`config.mk`:
```
export PLATFORM = asap7
export DESIGN_NAME = id_branch_unit
export DESIGN_NICKNAME = d
export VERILOG_FILES = /design/src/rtl/id_branch_unit_pkg.sv /design/src/rtl/id_branch_unit_cmp.sv /design/src/rtl/id_branch_unit.sv
export SDC_FILE = /design/constraint.sdc
export NUM_CORES = 1
export LEC_CHECK = 0
export ABC_CLOCK_PERIOD_IN_PS = 647
export BUFFER_PORTS_ARGS = -buffer_cell BUFx2_ASAP7_75t_R
export CAP_MARGIN = 20
export CORE_ASPECT_RATIO = 1.4
export CORE_UTILIZATION = 25
export CORNER = BC
export CTS_BUF_LIST = BUFx2_ASAP7_75t_R BUFx4_ASAP7_75t_R BUFx8_ASAP7_75t_R
export DETAILED_ROUTE_END_ITERATION = 8
export PLACE_DENSITY_LB_ADDON = 0.1
export SLEW_MARGIN = 20
export SYNTH_ARGS = -nofsm -noshare
export SYNTH_HDL_FRONTEND = slang
export SYNTH_SLANG_ARGS = --single-unit
```
`constraint.sdc`:
```
# times in ps, capacitances in fF
create_clock -name clk -period 647 [get_ports clk]
set_input_delay 32.35 -clock clk [delete_from_list [all_inputs] [get_ports clk]]
set_output_delay 32.35 -clock clk [all_outputs]
set_load 1 [all_outputs]
```
`src/rtl/id_branch_unit_pkg.sv`:
```
// ============================================================================
// Module : rv32i_types
// Brief  : Shared RV32I decode types: opcodes, mux selects, control word.
// Rev    : 1.0  initial release
// ============================================================================
`default_nettype none

package rv32i_types;

    typedef enum logic [6:0] {
        op_lui   = 7'b0110111,
        op_auipc = 7'b0010111,
        op_jal   = 7'b1101111,
        op_jalr  = 7'b1100111,
        op_br    = 7'b1100011,
        op_load  = 7'b0000011,
        op_store = 7'b0100011,
        op_imm   = 7'b0010011,
        op_reg   = 7'b0110011,
        op_csr   = 7'b1110011
    } rv32i_opcode;

    typedef enum logic [2:0] {
        beq  = 3'b000,
        bne  = 3'b001,
        blt  = 3'b100,
        bge  = 3'b101,
        bltu = 3'b110,
        bgeu = 3'b111
    } branch_funct3_t;

    typedef enum logic [2:0] {
        alu_add = 3'b000,
        alu_sll = 3'b001,
        alu_sra = 3'b010,
        alu_sub = 3'b011,
        alu_xor = 3'b100,
        alu_srl = 3'b101,
        alu_or  = 3'b110,
        alu_and = 3'b111
    } alu_ops;

    typedef enum logic [1:0] {
        pcmux_pc_plus4 = 2'd0,
        pcmux_alu_out  = 2'd1,
        pcmux_alu_mod2 = 2'd2
    } pcmux_sel_t;

    typedef enum logic {
        alumux1_rs1_out = 1'b0,
        alumux1_pc_out  = 1'b1
    } alumux1_sel_t;

    typedef enum logic [2:0] {
        alumux2_i_imm   = 3'd0,
        alumux2_u_imm   = 3'd1,
        alumux2_b_imm   = 3'd2,
        alumux2_s_imm   = 3'd3,
        alumux2_j_imm   = 3'd4,
        alumux2_rs2_out = 3'd5
    } alumux2_sel_t;

    typedef enum logic {
        cmpmux_rs2_out = 1'b0,
        cmpmux_i_imm   = 1'b1
    } cmpmux_sel_t;

    typedef enum logic [3:0] {
        regfilemux_alu_out  = 4'd0,
        regfilemux_br_en    = 4'd1,
        regfilemux_u_imm    = 4'd2,
        regfilemux_lw       = 4'd3,
        regfilemux_pc_plus4 = 4'd4,
        regfilemux_lb       = 4'd5,
        regfilemux_lbu      = 4'd6,
        regfilemux_lh       = 4'd7,
        regfilemux_lhu      = 4'd8
    } regfilemux_sel_t;

    typedef struct packed {
        rv32i_opcode     opcode;
        alu_ops          aluop;
        branch_funct3_t  cmpop;
        alumux1_sel_t    alumux1_sel;
        alumux2_sel_t    alumux2_sel;
        cmpmux_sel_t     cmpmux_sel;
        regfilemux_sel_t regfilemux_sel;
        pcmux_sel_t      pcmux_sel;
        logic            load_regfile;
        logic            mem_read;
        logic            mem_write;
        logic [3:0]      mem_byte_en;
    } rv32i_control_word;

    // funct3 encodings for loads, stores and the arithmetic group
    localparam logic [2:0] F3_LB   = 3'b000;
    localparam logic [2:0] F3_LH   = 3'b001;
    localparam logic [2:0] F3_LW   = 3'b010;
    localparam logic [2:0] F3_LBU  = 3'b100;
    localparam logic [2:0] F3_LHU  = 3'b101;
    localparam logic [2:0] F3_SB   = 3'b000;
    localparam logic [2:0] F3_SH   = 3'b001;
    localparam logic [2:0] F3_SW   = 3'b010;
    localparam logic [2:0] F3_ADD  = 3'b000;
    localparam logic [2:0] F3_SLT  = 3'b010;
    localparam logic [2:0] F3_SLTU = 3'b011;
    localparam logic [2:0] F3_SR   = 3'b101;

endpackage

`default_nettype wire

```
`src/rtl/id_branch_unit_cmp.sv`:
```
// ============================================================================
// Module : id_cmp
// Brief  : Branch / set-less-than comparator for the decode stage.
// Rev    : 1.0  initial release
// ============================================================================
`default_nettype none

module id_cmp
    import rv32i_types::*;
#(
    parameter int WIDTH = 32
) (
    input  branch_funct3_t   cmpop,
    input  logic [WIDTH-1:0] a,
    input  logic [WIDTH-1:0] b,
    output logic             br_en
);

    always_comb begin
        br_en = 1'b0;
        case (cmpop)
            beq:     br_en = (a == b);
            bne:     br_en = (a != b);
            blt:     br_en = ($signed(a) <  $signed(b));
            bge:     br_en = ($signed(a) >= $signed(b));
            bltu:    br_en = (a <  b);
            bgeu:    br_en = (a >= b);
            default: br_en = 1'b0;
        endcase
    end

endmodule

`default_nettype wire

```
`src/rtl/id_branch_unit.sv`:
```
// ============================================================================
// Module : id_branch_unit
// Brief  : ID-stage decode, branch/jump resolution, flush and halt detection.
// Rev    : 1.0  initial release
// ============================================================================
`default_nettype none

module id_branch_unit
    import rv32i_types::*;
#(
    parameter int WIDTH = 32
) (
    input  logic              clk,
    input  logic              rst,
    input  logic [31:0]       instr_i,
    input  logic [WIDTH-1:0]  pc_i,
    input  logic [WIDTH-1:0]  rs1_val_i,
    input  logic [WIDTH-1:0]  rs2_val_i,
    input  logic              bubble_i,
    input  logic              br_pred_i,
    output rv32i_control_word ctrl_o,
    output logic              br_en_o,
    output logic [WIDTH-1:0]  branch_pc_o,
    output pcmux_sel_t        pcmux_sel_o,
    output logic              flush_o,
    output logic              halt_o
);

    rv32i_opcode       opcode;
    logic [2:0]        funct3;
    logic              funct7_5;
    logic [WIDTH-1:0]  i_imm, s_imm, b_imm, u_imm, j_imm;
    rv32i_control_word decoded;
    logic [WIDTH-1:0]  cmp_b;
    logic              br_en;
    logic [WIDTH-1:0]  pc_plus4;
    logic [WIDTH-1:0]  jalr_sum;
    logic              halt_cond;

    assign opcode   = rv32i_opcode'(instr_i[6:0]);
    assign funct3   = instr_i[14:12];
    assign funct7_5 = instr_i[30];

    // Size casts of signed operands sign-extend to the datapath width
    assign i_imm = WIDTH'($signed(instr_i[31:20]));
    assign s_imm = WIDTH'($signed({instr_i[31:25], instr_i[11:7]}));
    assign b_imm = WIDTH'($signed({instr_i[31], instr_i[7], instr_i[30:25],
                                   instr_i[11:8], 1'b0}));
    assign u_imm = WIDTH'($signed({instr_i[31:12], 12'h000}));
    assign j_imm = WIDTH'($signed({instr_i[31], instr_i[19:12], instr_i[20],
                                   instr_i[30:21], 1'b0}));

    always_comb begin
        decoded        = '0;
        decoded.opcode = opcode;
        decoded.aluop  = alu_add;
        case (opcode)
            op_lui: begin
                decoded.load_regfile   = 1'b1;
                decoded.regfilemux_sel = regfilemux_u_imm;
            end
            op_auipc: begin
                decoded.alumux1_sel    = alumux1_pc_out;
                decoded.alumux2_sel    = alumux2_u_imm;
                decoded.regfilemux_sel = regfilemux_alu_out;
                decoded.load_regfile   = 1'b1;
            end
            op_jal: begin
                decoded.alumux1_sel    = alumux1_pc_out;
                decoded.alumux2_sel    = alumux2_j_imm;
                decoded.pcmux_sel      = pcmux_alu_out;
                decoded.regfilemux_sel = regfilemux_pc_plus4;
                decoded.load_regfile   = 1'b1;
            end
            op_jalr: begin
                decoded.alumux1_sel    = alumux1_rs1_out;
                decoded.alumux2_sel    = alumux2_i_imm;
                decoded.pcmux_sel      = pcmux_alu_mod2;
                decoded.regfilemux_sel = regfilemux_pc_plus4;
                decoded.load_regfile   = 1'b1;
            end
            op_br: begin
                decoded.alumux1_sel = alumux1_pc_out;
                decoded.alumux2_sel = alumux2_b_imm;
                decoded.cmpop       = branch_funct3_t'(funct3);
                decoded.cmpmux_sel  = cmpmux_rs2_out;
            end
            op_load: begin
                decoded.alumux1_sel  = alumux1_rs1_out;
                decoded.alumux2_sel  = alumux2_i_imm;
                decoded.mem_read     = 1'b1;
                decoded.load_regfile = 1'b1;
                case (funct3)
                    F3_LB:   decoded.regfilemux_sel = regfilemux_lb;
                    F3_LH:   decoded.regfilemux_sel = regfilemux_lh;
                    F3_LW:   decoded.regfilemux_sel = regfilemux_lw;
                    F3_LBU:  decoded.regfilemux_sel = regfilemux_lbu;
                    F3_LHU:  decoded.regfilemux_sel = regfilemux_lhu;
                    default: decoded.regfilemux_sel = regfilemux_alu_out;
                endcase
            end
            op_store: begin
                decoded.alumux1_sel = alumux1_rs1_out;
                decoded.alumux2_sel = alumux2_s_imm;
                decoded.mem_write   = 1'b1;
                case (funct3)
                    F3_SB:   decoded.mem_byte_en = 4'b0001;
                    F3_SH:   decoded.mem_byte_en = 4'b0011;
                    F3_SW:   decoded.mem_byte_en = 4'b1111;
                    default: decoded.mem_byte_en = 4'b0000;
                endcase
            end
            op_imm: begin
                decoded.alumux2_sel  = alumux2_i_imm;
                decoded.aluop        = alu_ops'(funct3);
                decoded.load_regfile = 1'b1;
                case (funct3)
                    F3_SLT, F3_SLTU: begin
                        decoded.cmpop          = (funct3 == F3_SLT) ? blt : bltu;
                        decoded.cmpmux_sel     = cmpmux_i_imm;
                        decoded.regfilemux_sel = regfilemux_br_en;
                    end
                    F3_SR:   decoded.aluop = funct7_5 ? alu_sra : alu_srl;
                    default: ;
                endcase
            end
            op_reg: begin
                decoded.alumux2_sel  = alumux2_rs2_out;
                decoded.aluop        = alu_ops'(funct3);
                decoded.load_regfile = 1'b1;
                case (funct3)
                    F3_ADD:  decoded.aluop = funct7_5 ? alu_sub : alu_add;
                    F3_SR:   decoded.aluop = funct7_5 ? alu_sra : alu_srl;
                    F3_SLT, F3_SLTU: begin
                        decoded.cmpop          = (funct3 == F3_SLT) ? blt : bltu;
                        decoded.cmpmux_sel     = cmpmux_rs2_out;
                        decoded.regfilemux_sel = regfilemux_br_en;
                    end
                    default: ;
                endcase
            end
            default: ;
        endcase
    end

    // A bubble keeps ALU/compare fields but kills every architectural side effect
    always_comb begin
        ctrl_o = decoded;
        if (bubble_i) begin
            ctrl_o.opcode         = op_csr;
            ctrl_o.load_regfile   = 1'b0;
            ctrl_o.mem_read       = 1'b0;
            ctrl_o.mem_write      = 1'b0;
            ctrl_o.mem_byte_en    = 4'b0000;
            ctrl_o.pcmux_sel      = pcmux_pc_plus4;
            ctrl_o.alumux1_sel    = alumux1_rs1_out;
            ctrl_o.alumux2_sel    = alumux2_rs2_out;
            ctrl_o.regfilemux_sel = regfilemux_alu_out;
        end
    end

    assign cmp_b = (decoded.cmpmux_sel == cmpmux_i_imm) ? i_imm : rs2_val_i;

    id_cmp #(
        .WIDTH (WIDTH)
    ) u_cmp (
        .cmpop (decoded.cmpop),
        .a     (rs1_val_i),
        .b     (cmp_b),
        .br_en (br_en)
    );

    assign br_en_o  = br_en;
    assign pc_plus4 = pc_i + WIDTH'(4);
    assign jalr_sum = rs1_val_i + i_imm;

    always_comb begin
        branch_pc_o = pc_plus4;
        pcmux_sel_o = pcmux_pc_plus4;
        case (decoded.opcode)
            op_br: begin
                if (br_en) begin
                    branch_pc_o = pc_i + b_imm;
                    pcmux_sel_o = pcmux_alu_out;
                end
            end
            op_jal: begin
                branch_pc_o = pc_i + j_imm;
                pcmux_sel_o = pcmux_alu_out;
            end
            op_jalr: begin
                branch_pc_o = {jalr_sum[WIDTH-1:1], 1'b0};
                pcmux_sel_o = pcmux_alu_mod2;
            end
            default: ;
        endcase
    end

    // Uses the post-bubble opcode so a stalled instruction never flushes
    always_comb begin
        flush_o = 1'b0;
        case (ctrl_o.opcode)
            op_br:           flush_o = (br_en != br_pred_i);
            op_jal, op_jalr: flush_o = ~br_pred_i;
            default:         flush_o = 1'b0;
        endcase
    end

    assign halt_cond = (decoded.opcode == op_br) && br_en &&
                       (branch_pc_o == pc_i) && !bubble_i;

    always_ff @(posedge clk or posedge rst) begin
        if (rst) begin
            halt_o <= 1'b0;
        end else if (halt_cond) begin
            halt_o <= 1'b1;
        end
    end

endmodule

`default_nettype wire

```
==> results of run 1 <==
[cell type report]
class                   instances  share of cell area
flip-flops and latches          1             0.00235
well taps                     212              0.0383
tie cells                       1            0.000271
inverters                     101              0.0278
repair buffers                213              0.0985
multi-input cells            1118               0.833
[cells by family (layout without fill, tap and decap cells)]
group / Yosys count / after routing
fa+ha+maj: 50 / 50
buf+inv: 233 / 314
simple gates: 476 / 476
flops: 1 / 1
xor+xnor: 192 / 192
compound gates: 400 / 400
other cells: 1 / 1
[cells in the mapped netlist (10+ instances only)]
cell / instances / share of area
AND3x1: 72 / 0.042
OR4x1: 26 / 0.018
AND2x2: 95 / 0.055
OA211x2: 33 / 0.026
OR5x1: 21 / 0.016
OA22x2: 14 / 0.014
OAI21x1: 21 / 0.016
XNOR2x2: 128 / 0.14
BUFx2: 114 / 0.055
NAND2x1: 60 / 0.035
AND4x1: 50 / 0.034
AO22x1: 12 / 0.011
AOI22x1: 10 / 0.0097
AOI21x1: 25 / 0.019
AO221x1: 26 / 0.025
XOR2x2: 62 / 0.066
OR2x2: 38 / 0.022
MAJx2: 46 / 0.040
AND5x1: 22 / 0.017
OR3x1: 34 / 0.020
OA31x2: 16 / 0.023
NOR2x1: 36 / 0.021
AO21x1: 110 / 0.064
AO222x2: 15 / 0.018
INVx1: 98 / 0.029
AO32x1: 22 / 0.017
OA21x2: 48 / 0.033
AO31x2: 21 / 0.033
[critical path, stage by stage]
cell and delay (ps):
BUFx2 16, INVx1 14, OR4x2 52, OR3x1 67
OA211x2 49, OR5x2 48, NOR3x2 16, AND4x1 26
XNOR2x2 26, OR3x1 24, AND2x2 21, AND3x4 26
BUFx3 28, AND2x2 29, OA31x2 19, XOR2x2 25
AND5x1 29, AO31x2 17
[worst paths after layout]
path	to	cells after the start	slack (ps)	start
setup / recovery	halt_o	18	42	instr_i[4]
hold / removal	halt_o	2	30	rst
setup reg to reg	halt_o	2	566	halt_o
hold reg to reg	halt_o	2	44	halt_o
max in group asynchronous	halt_o	2	606	rst
min in group clk	halt_o	2	44	halt_o
[metal layers]
layer	up-vias	routed length (um)	global-route usage
M7	-	0	0
M6	0	0	0
M5	0	200	0.0183
M4	108	323	0.0144
M3	626	2960	0.206
M2	7860	2230	0.205
M1	5122	-	-
[metrics by stage]
stage	instances	worst slack (ps)	hold WS, ps	area [um2]
final	1646	42.0	30.5	162
after global routing	1646	30.0	31.8	162
after CTS	1646	45.8	31.1	162
after detailed placement	1646	46.0	31.0	162
after global placement	1646	52.2	31.2	162
after floorplan	1353	162	18.2	150
[power by group through the flow]
stage / Clock [W] / Sequential, W / Combinational (W)
floorplan: 0 / 0.00000128 / 0.000289
global placement: 0 / 0.00000128 / 0.000353
detailed placement: 0 / 0.00000128 / 0.000352
CTS: 0 / 0.00000128 / 0.000353
global route: 0 / 0.00000128 / 0.000366
finish: 0 / 0.00000128 / 0.000353
==> impl_metrics.py, run 1 <==
metrics = {
    "synthesis": {
        "synth_adder_area_share": 0.0457,
        "synthArstFlopShare": 1.00,
        "syn_area_um2": 150,
        "synth_compound_area_frac": 0.342,
        "synth-seq-area-share": 0.00253,
        "synth_xor_area_frac": 0.206,
        "yosysUniqueCellTypes": 53,
        "synth_comb_area_leader": "compound AO/OA/AOI/OAI gates",
        "synth_fp_nets": 1489,
        "synth_cells": 1353,
        "yosys_warnings": 1,
        "synth-simple-area-share": 0.305,
        "ys_ff_latch": 1,
        "synth_ff_type": "DFFASRHQNx1",
        "avgSynthCellArea_um2": 0.111,
    },
    "timing": {
        "period_needed_ps": 605,
        "finalCritPeriodShare": 0.935,
        "hold_viol_final": 0,
        "report.final.slew_viol_count": 0,
        "rsz0062_at_grt": "false",
        "tns_ps": 0,
        "tightest_slew_ps": 231,
        "setup_violations": 0,
        "relSlewSlack": 0.278,
        "clock.fmax_ghz": 1.65,
        "fin_skew_ps": 0,
    },
    "critical_path": {
        "start_kind": "input port",
        "cp_max_fo": 26,
        "crit_required_ps": 633,
        "crit_path_end_kind": "register",
        "path_class": "in2reg",
        "crit_arrival_ps": 591,
    },
    "route": {
        "drt_iter0_drc": 289,
        "drc_errors": 0,
        "drt-total-wl_mm": 5.71,
        "vias_per_cell": 8.33,
        "vias": 13716,
        "drt_first_pass_iters": 4,
        "wl_per_cell_um": 3.47,
        "ant_nets": 0,
    },
    "status": {
        "status": "finished clean",
    },
    "cts": {
        "ctsResizeCount": 0,
        "ctsHoldBuffers": 0,
        "clk_latency_ps": 0.2,
        "cts_setup_buffers": 0,
        "cts.clk_slew.worst_paths_ps": 0.5,
    },
    "cells_and_area": {
        "antenna_cells": 0,
        "layout_common_cells": "199 x BUFx2, 128 x XNOR2x2, 110 x AO21x1, 98 x INVx1, 95 x AND2x2",
        "drive_gt1_frac": 0.527,
        "syn2layout_area_growth_pct": 7.81,
        "seq_area_um2": 0.379,
        "final_common_cell": "BUFx2",
        "fill_cells": 2884,
        "multiInputGateArea_um2": 135,
        "num-nets-final": 1572,
        "largest_register": "halt_o",
        "final_util": 0.274,
        "largest_register_ffs": 1,
        "largestRegisters": "halt_o (1)",
    },
    "floorplanning": {
        "die_h_um": 31.0,
        "die_w_um": 22.7,
        "initial_core_util": 0.254,
        "dieArea_um2": 703,
        "ioPinCount": 200,
        "core-area_um2": 590,
        "rows": 106,
    },
    "flow_run": {
        "drv_cap": 0,
    },
    "place": {
        "gp_congestion": 0.573,
        "place_hpwl_mm": 4.68,
        "io_buffers": 199,
    },
    "power_and_ir_drop": {
        "p_total_w": 0.000354,
        "power.density_nw_per_um2": 2190,
        "pwr-share-seq": 0.004,
        "p_sw_w": 0.000167,
        "vdd_ir_drop_max_v": 0.000431,
        "switching_share": 0.472,
        "p_clk_frac": 0,
        "combPwrFrac": 0.996,
        "p_int_w": 0.000187,
        "p_leak_nw": 111,
    },
    "global_routing": {
        "grt_max_degree": 97,
        "grtUsageTotal": 0.0927,
        "grt_pass1_wl_mm": 8.01,
        "grt_overflow": 0,
        "grt_pass1_vias": 12297,
    },
    "min_path": {
        "min-delay-path-class": "in2async",
    },
}
Power figures use the tool's default switching activity.
==> run 2, diff against run 1 <==
--- a/config.mk
+++ b/config.mk
@@ -5,6 +5,7 @@
 export SDC_FILE = /design/constraint.sdc
 export NUM_CORES = 1
 export LEC_CHECK = 0
+export ABC_AREA = 1
 export ABC_CLOCK_PERIOD_IN_PS = 647
 export BUFFER_PORTS_ARGS = -buffer_cell BUFx2_ASAP7_75t_R
 export CAP_MARGIN = 20
@@ -13,8 +14,9 @@
 export CORNER = BC
 export CTS_BUF_LIST = BUFx2_ASAP7_75t_R BUFx4_ASAP7_75t_R BUFx8_ASAP7_75t_R
 export DETAILED_ROUTE_END_ITERATION = 8
-export PLACE_DENSITY_LB_ADDON = 0.1
 export SLEW_MARGIN = 20
 export SYNTH_ARGS = -nofsm -noshare
 export SYNTH_HDL_FRONTEND = slang
+export SYNTH_HIERARCHICAL = 1
+export SYNTH_MINIMUM_KEEP_SIZE = 0
 export SYNTH_SLANG_ARGS = --single-unit
==> run 2 against run 1 <==
Flip-flop and latch count did not move. Maximum frequency fell by 3.4%. Largest power group unchanged. Total power rose by 27%. Register-to-register slack improved by 8 ps.
==> impl_metrics.py, run 2 <==
metrics = {
    "critical_path": {
        "worst_r2r_path_depth": 1,
        "cp_max_fo": 21,
        "path_class": "in2reg",
        "start_kind": "input port",
        "crit_top_cell": "NAND2x1",
        "crit_required_ps": 632,
        "slowest_stage": "NAND2x2",
        "r2r-end": "halt_o",
        "crit_arrival_ps": 612,
        "crit_path_max_incr_delay_ps": 39,
        "reg2reg_from": "halt_o",
        "crit_path_end_kind": "register",
        "r2r_setup_slack_ps": 574,
    },
    "floorplanning": {
        "die_h_um": 33.1,
        "initial_core_util": 0.253,
        "core-area_um2": 681,
        "ioPinCount": 200,
        "rows": 114,
        "dieArea_um2": 802,
        "die_w_um": 24.2,
    },
    "cells_and_area": {
        "layout_common_cells": "270 x INVx1, 230 x NAND2x1, 199 x BUFx2, 187 x NOR2x1, 158 x AO21x1",
        "seq_area_um2": 0.379,
        "final_common_cell": "INVx1",
        "syn2layout_area_growth_pct": 9.60,
        "num-nets-final": 2053,
        "largest_register": "halt_o",
        "antenna_cells": 0,
        "largestRegisters": "halt_o (1)",
        "multiInputGateArea_um2": 154,
        "drive_gt1_frac": 0.311,
        "largest_register_ffs": 1,
        "fill_cells": 3473,
    },
    "cts": {
        "ctsResizeCount": 0,
        "clk_latency_ps": 0.3,
        "cts_setup_buffers": 0,
        "cts.clk_slew.worst_paths_ps": 0.8,
        "ctsHoldBuffers": 0,
    },
    "route": {
        "drc_errors": 0,
        "vias": 14877,
        "drt_iter0_drc": 144,
        "ant_nets": 0,
        "vias_per_cell": 6.94,
        "drt_first_pass_iters": 4,
        "wl_per_cell_um": 2.55,
        "drt-total-wl_mm": 5.46,
    },
    "timing": {
        "hold_viol_final": 0,
        "finalCritPeriodShare": 0.968,
        "fin_skew_ps": 0,
        "setup_slack_ps": 20.8,
        "tightest_slew_ps": 154,
        "setup_violations": 0,
        "tns_ps": 0,
        "report.final.slew_viol_count": 0,
        "rsz0062_at_grt": "false",
        "relSlewSlack": 0.518,
        "clock.fmax_ghz": 1.60,
        "period_needed_ps": 626,
        "whs_ps": 38.6,
    },
    "synthesis": {
        "yosys_warnings": 33,
        "synth_top_cell_area_share": 0.116,
        "synth_adder_area_share": 0.00844,
        "synth_comb_area_leader": "simple AND/OR/NAND/NOR gates",
        "synth-simple-area-share": 0.420,
        "yosysMostFrequentCell": "INVx1",
        "synth_top_cell_by_area": "NAND2x1",
        "avgSynthCellArea_um2": 0.0977,
        "synth_compound_area_frac": 0.333,
        "ys_ff_latch": 1,
        "synth_ff_type": "DFFASRHQNx1",
        "synth_xor_area_frac": 0.127,
        "synthArstFlopShare": 1.00,
        "synth_fp_nets": 1902,
        "yosysUniqueCellTypes": 48,
        "syn_area_um2": 173,
        "synth-seq-area-share": 0.00219,
        "synth_common_cells": "270 x INVx1, 230 x NAND2x1, 187 x NOR2x1, 158 x AO21x1, 146 x AOI21x1",
        "netlist_top_cells_area": "NAND2x1 12%, AOI21x1 9.9%, OAI21x1 9.8%",
        "synth_cells": 1768,
    },
    "power_and_ir_drop": {
        "vdd_ir_drop_max_v": 0.000359,
        "p_leak_nw": 123,
        "power.density_nw_per_um2": 2370,
    },
    "global_routing": {
        "grt_pass1_vias": 13906,
        "grt_overflow": 0,
        "grt_pass1_wl_mm": 7.96,
        "grt_max_degree": 36,
        "grtUsageTotal": 0.0799,
    },
    "min_path": {
        "min-delay-path-class": "in2async",
    },
    "place": {
        "io_buffers": 199,
        "place_hpwl_mm": 4.92,
        "gp_congestion": 0.598,
        "dpl_worst_slack_ps": 48.6,
    },
    "status": {
        "status": "finished clean",
    },
    "flow_run": {
        "drv_cap": 0,
    },
}
## run 2: through the flow
stage	instances	area, um2	total power (W)	util
floorplan	1768	173	0.000377	-
global placement	2145	189	0.000448	0.278
detailed placement	2145	189	0.000449	0.278
CTS	2145	189	0.000449	0.278
global route	2145	189	0.000467	0.278
finish	2145	189	0.000448	0.278
## run 2: cell families after synthesis
family	after synthesis
buffers and inverters	351
xor gates and xnor gates	136
DFF	1
and+or+nand+nor	736
AOI/OAI and AO/OA	533
adders and majority gates	10
other	1
## run 2: power breakdown
part | total, W | leakage [nW] | switching [W] | internal, W
combinational | 0.000446 | 122 | 0.000267 | 0.000179
clock | 0 | 0 | 0 | 0
sequential | 0.00000204 | 0.130 | 0 | 0.00000204
## run 2: metal layers
metal | track usage | vias to the layer above | routed length, um | share of wire
M1 | - | 5992 | - | -
M2 | 0.160 | 8136 | 1920 | 0.35
M3 | 0.186 | 642 | 2940 | 0.54
M4 | 0.0192 | 107 | 403 | 0.074
M5 | 0.0153 | 0 | 189 | 0.035
M6 | 0 | 0 | 0 | 0
M7 | 0 | - | 0 | 0
## run 2: area by class of cell
cell class | count | share of cell area
multi-input cells | 1415 | 0.811
tie cells | 1 | 0.000231
well taps | 228 | 0.0351
inverters | 290 | 0.0695
flip-flops and latches | 1 | 0.00200
repair buffers | 210 | 0.0820
## run 2: how the worst max path moves through the flow
stage / endpoint / from / cells after the start
after floorplan: branch_pc_o[22] / instr_i[3] / 28
after global placement: halt_o / instr_i[6] / 31
after detailed placement: halt_o / instr_i[6] / 34
after CTS: halt_o / instr_i[6] / 34
after global routing: halt_o / instr_i[6] / 34
final: halt_o / instr_i[6] / 34
## run 2: critical path: cells and delay by family
| kind | cells | cell delay [ps] |
|---|---|---|
| AND/OR/NAND/NOR | 19 | 307 |
| AO/OA/AOI/OAI | 5 | 69 |
| buffers and inverters | 10 | 171 |
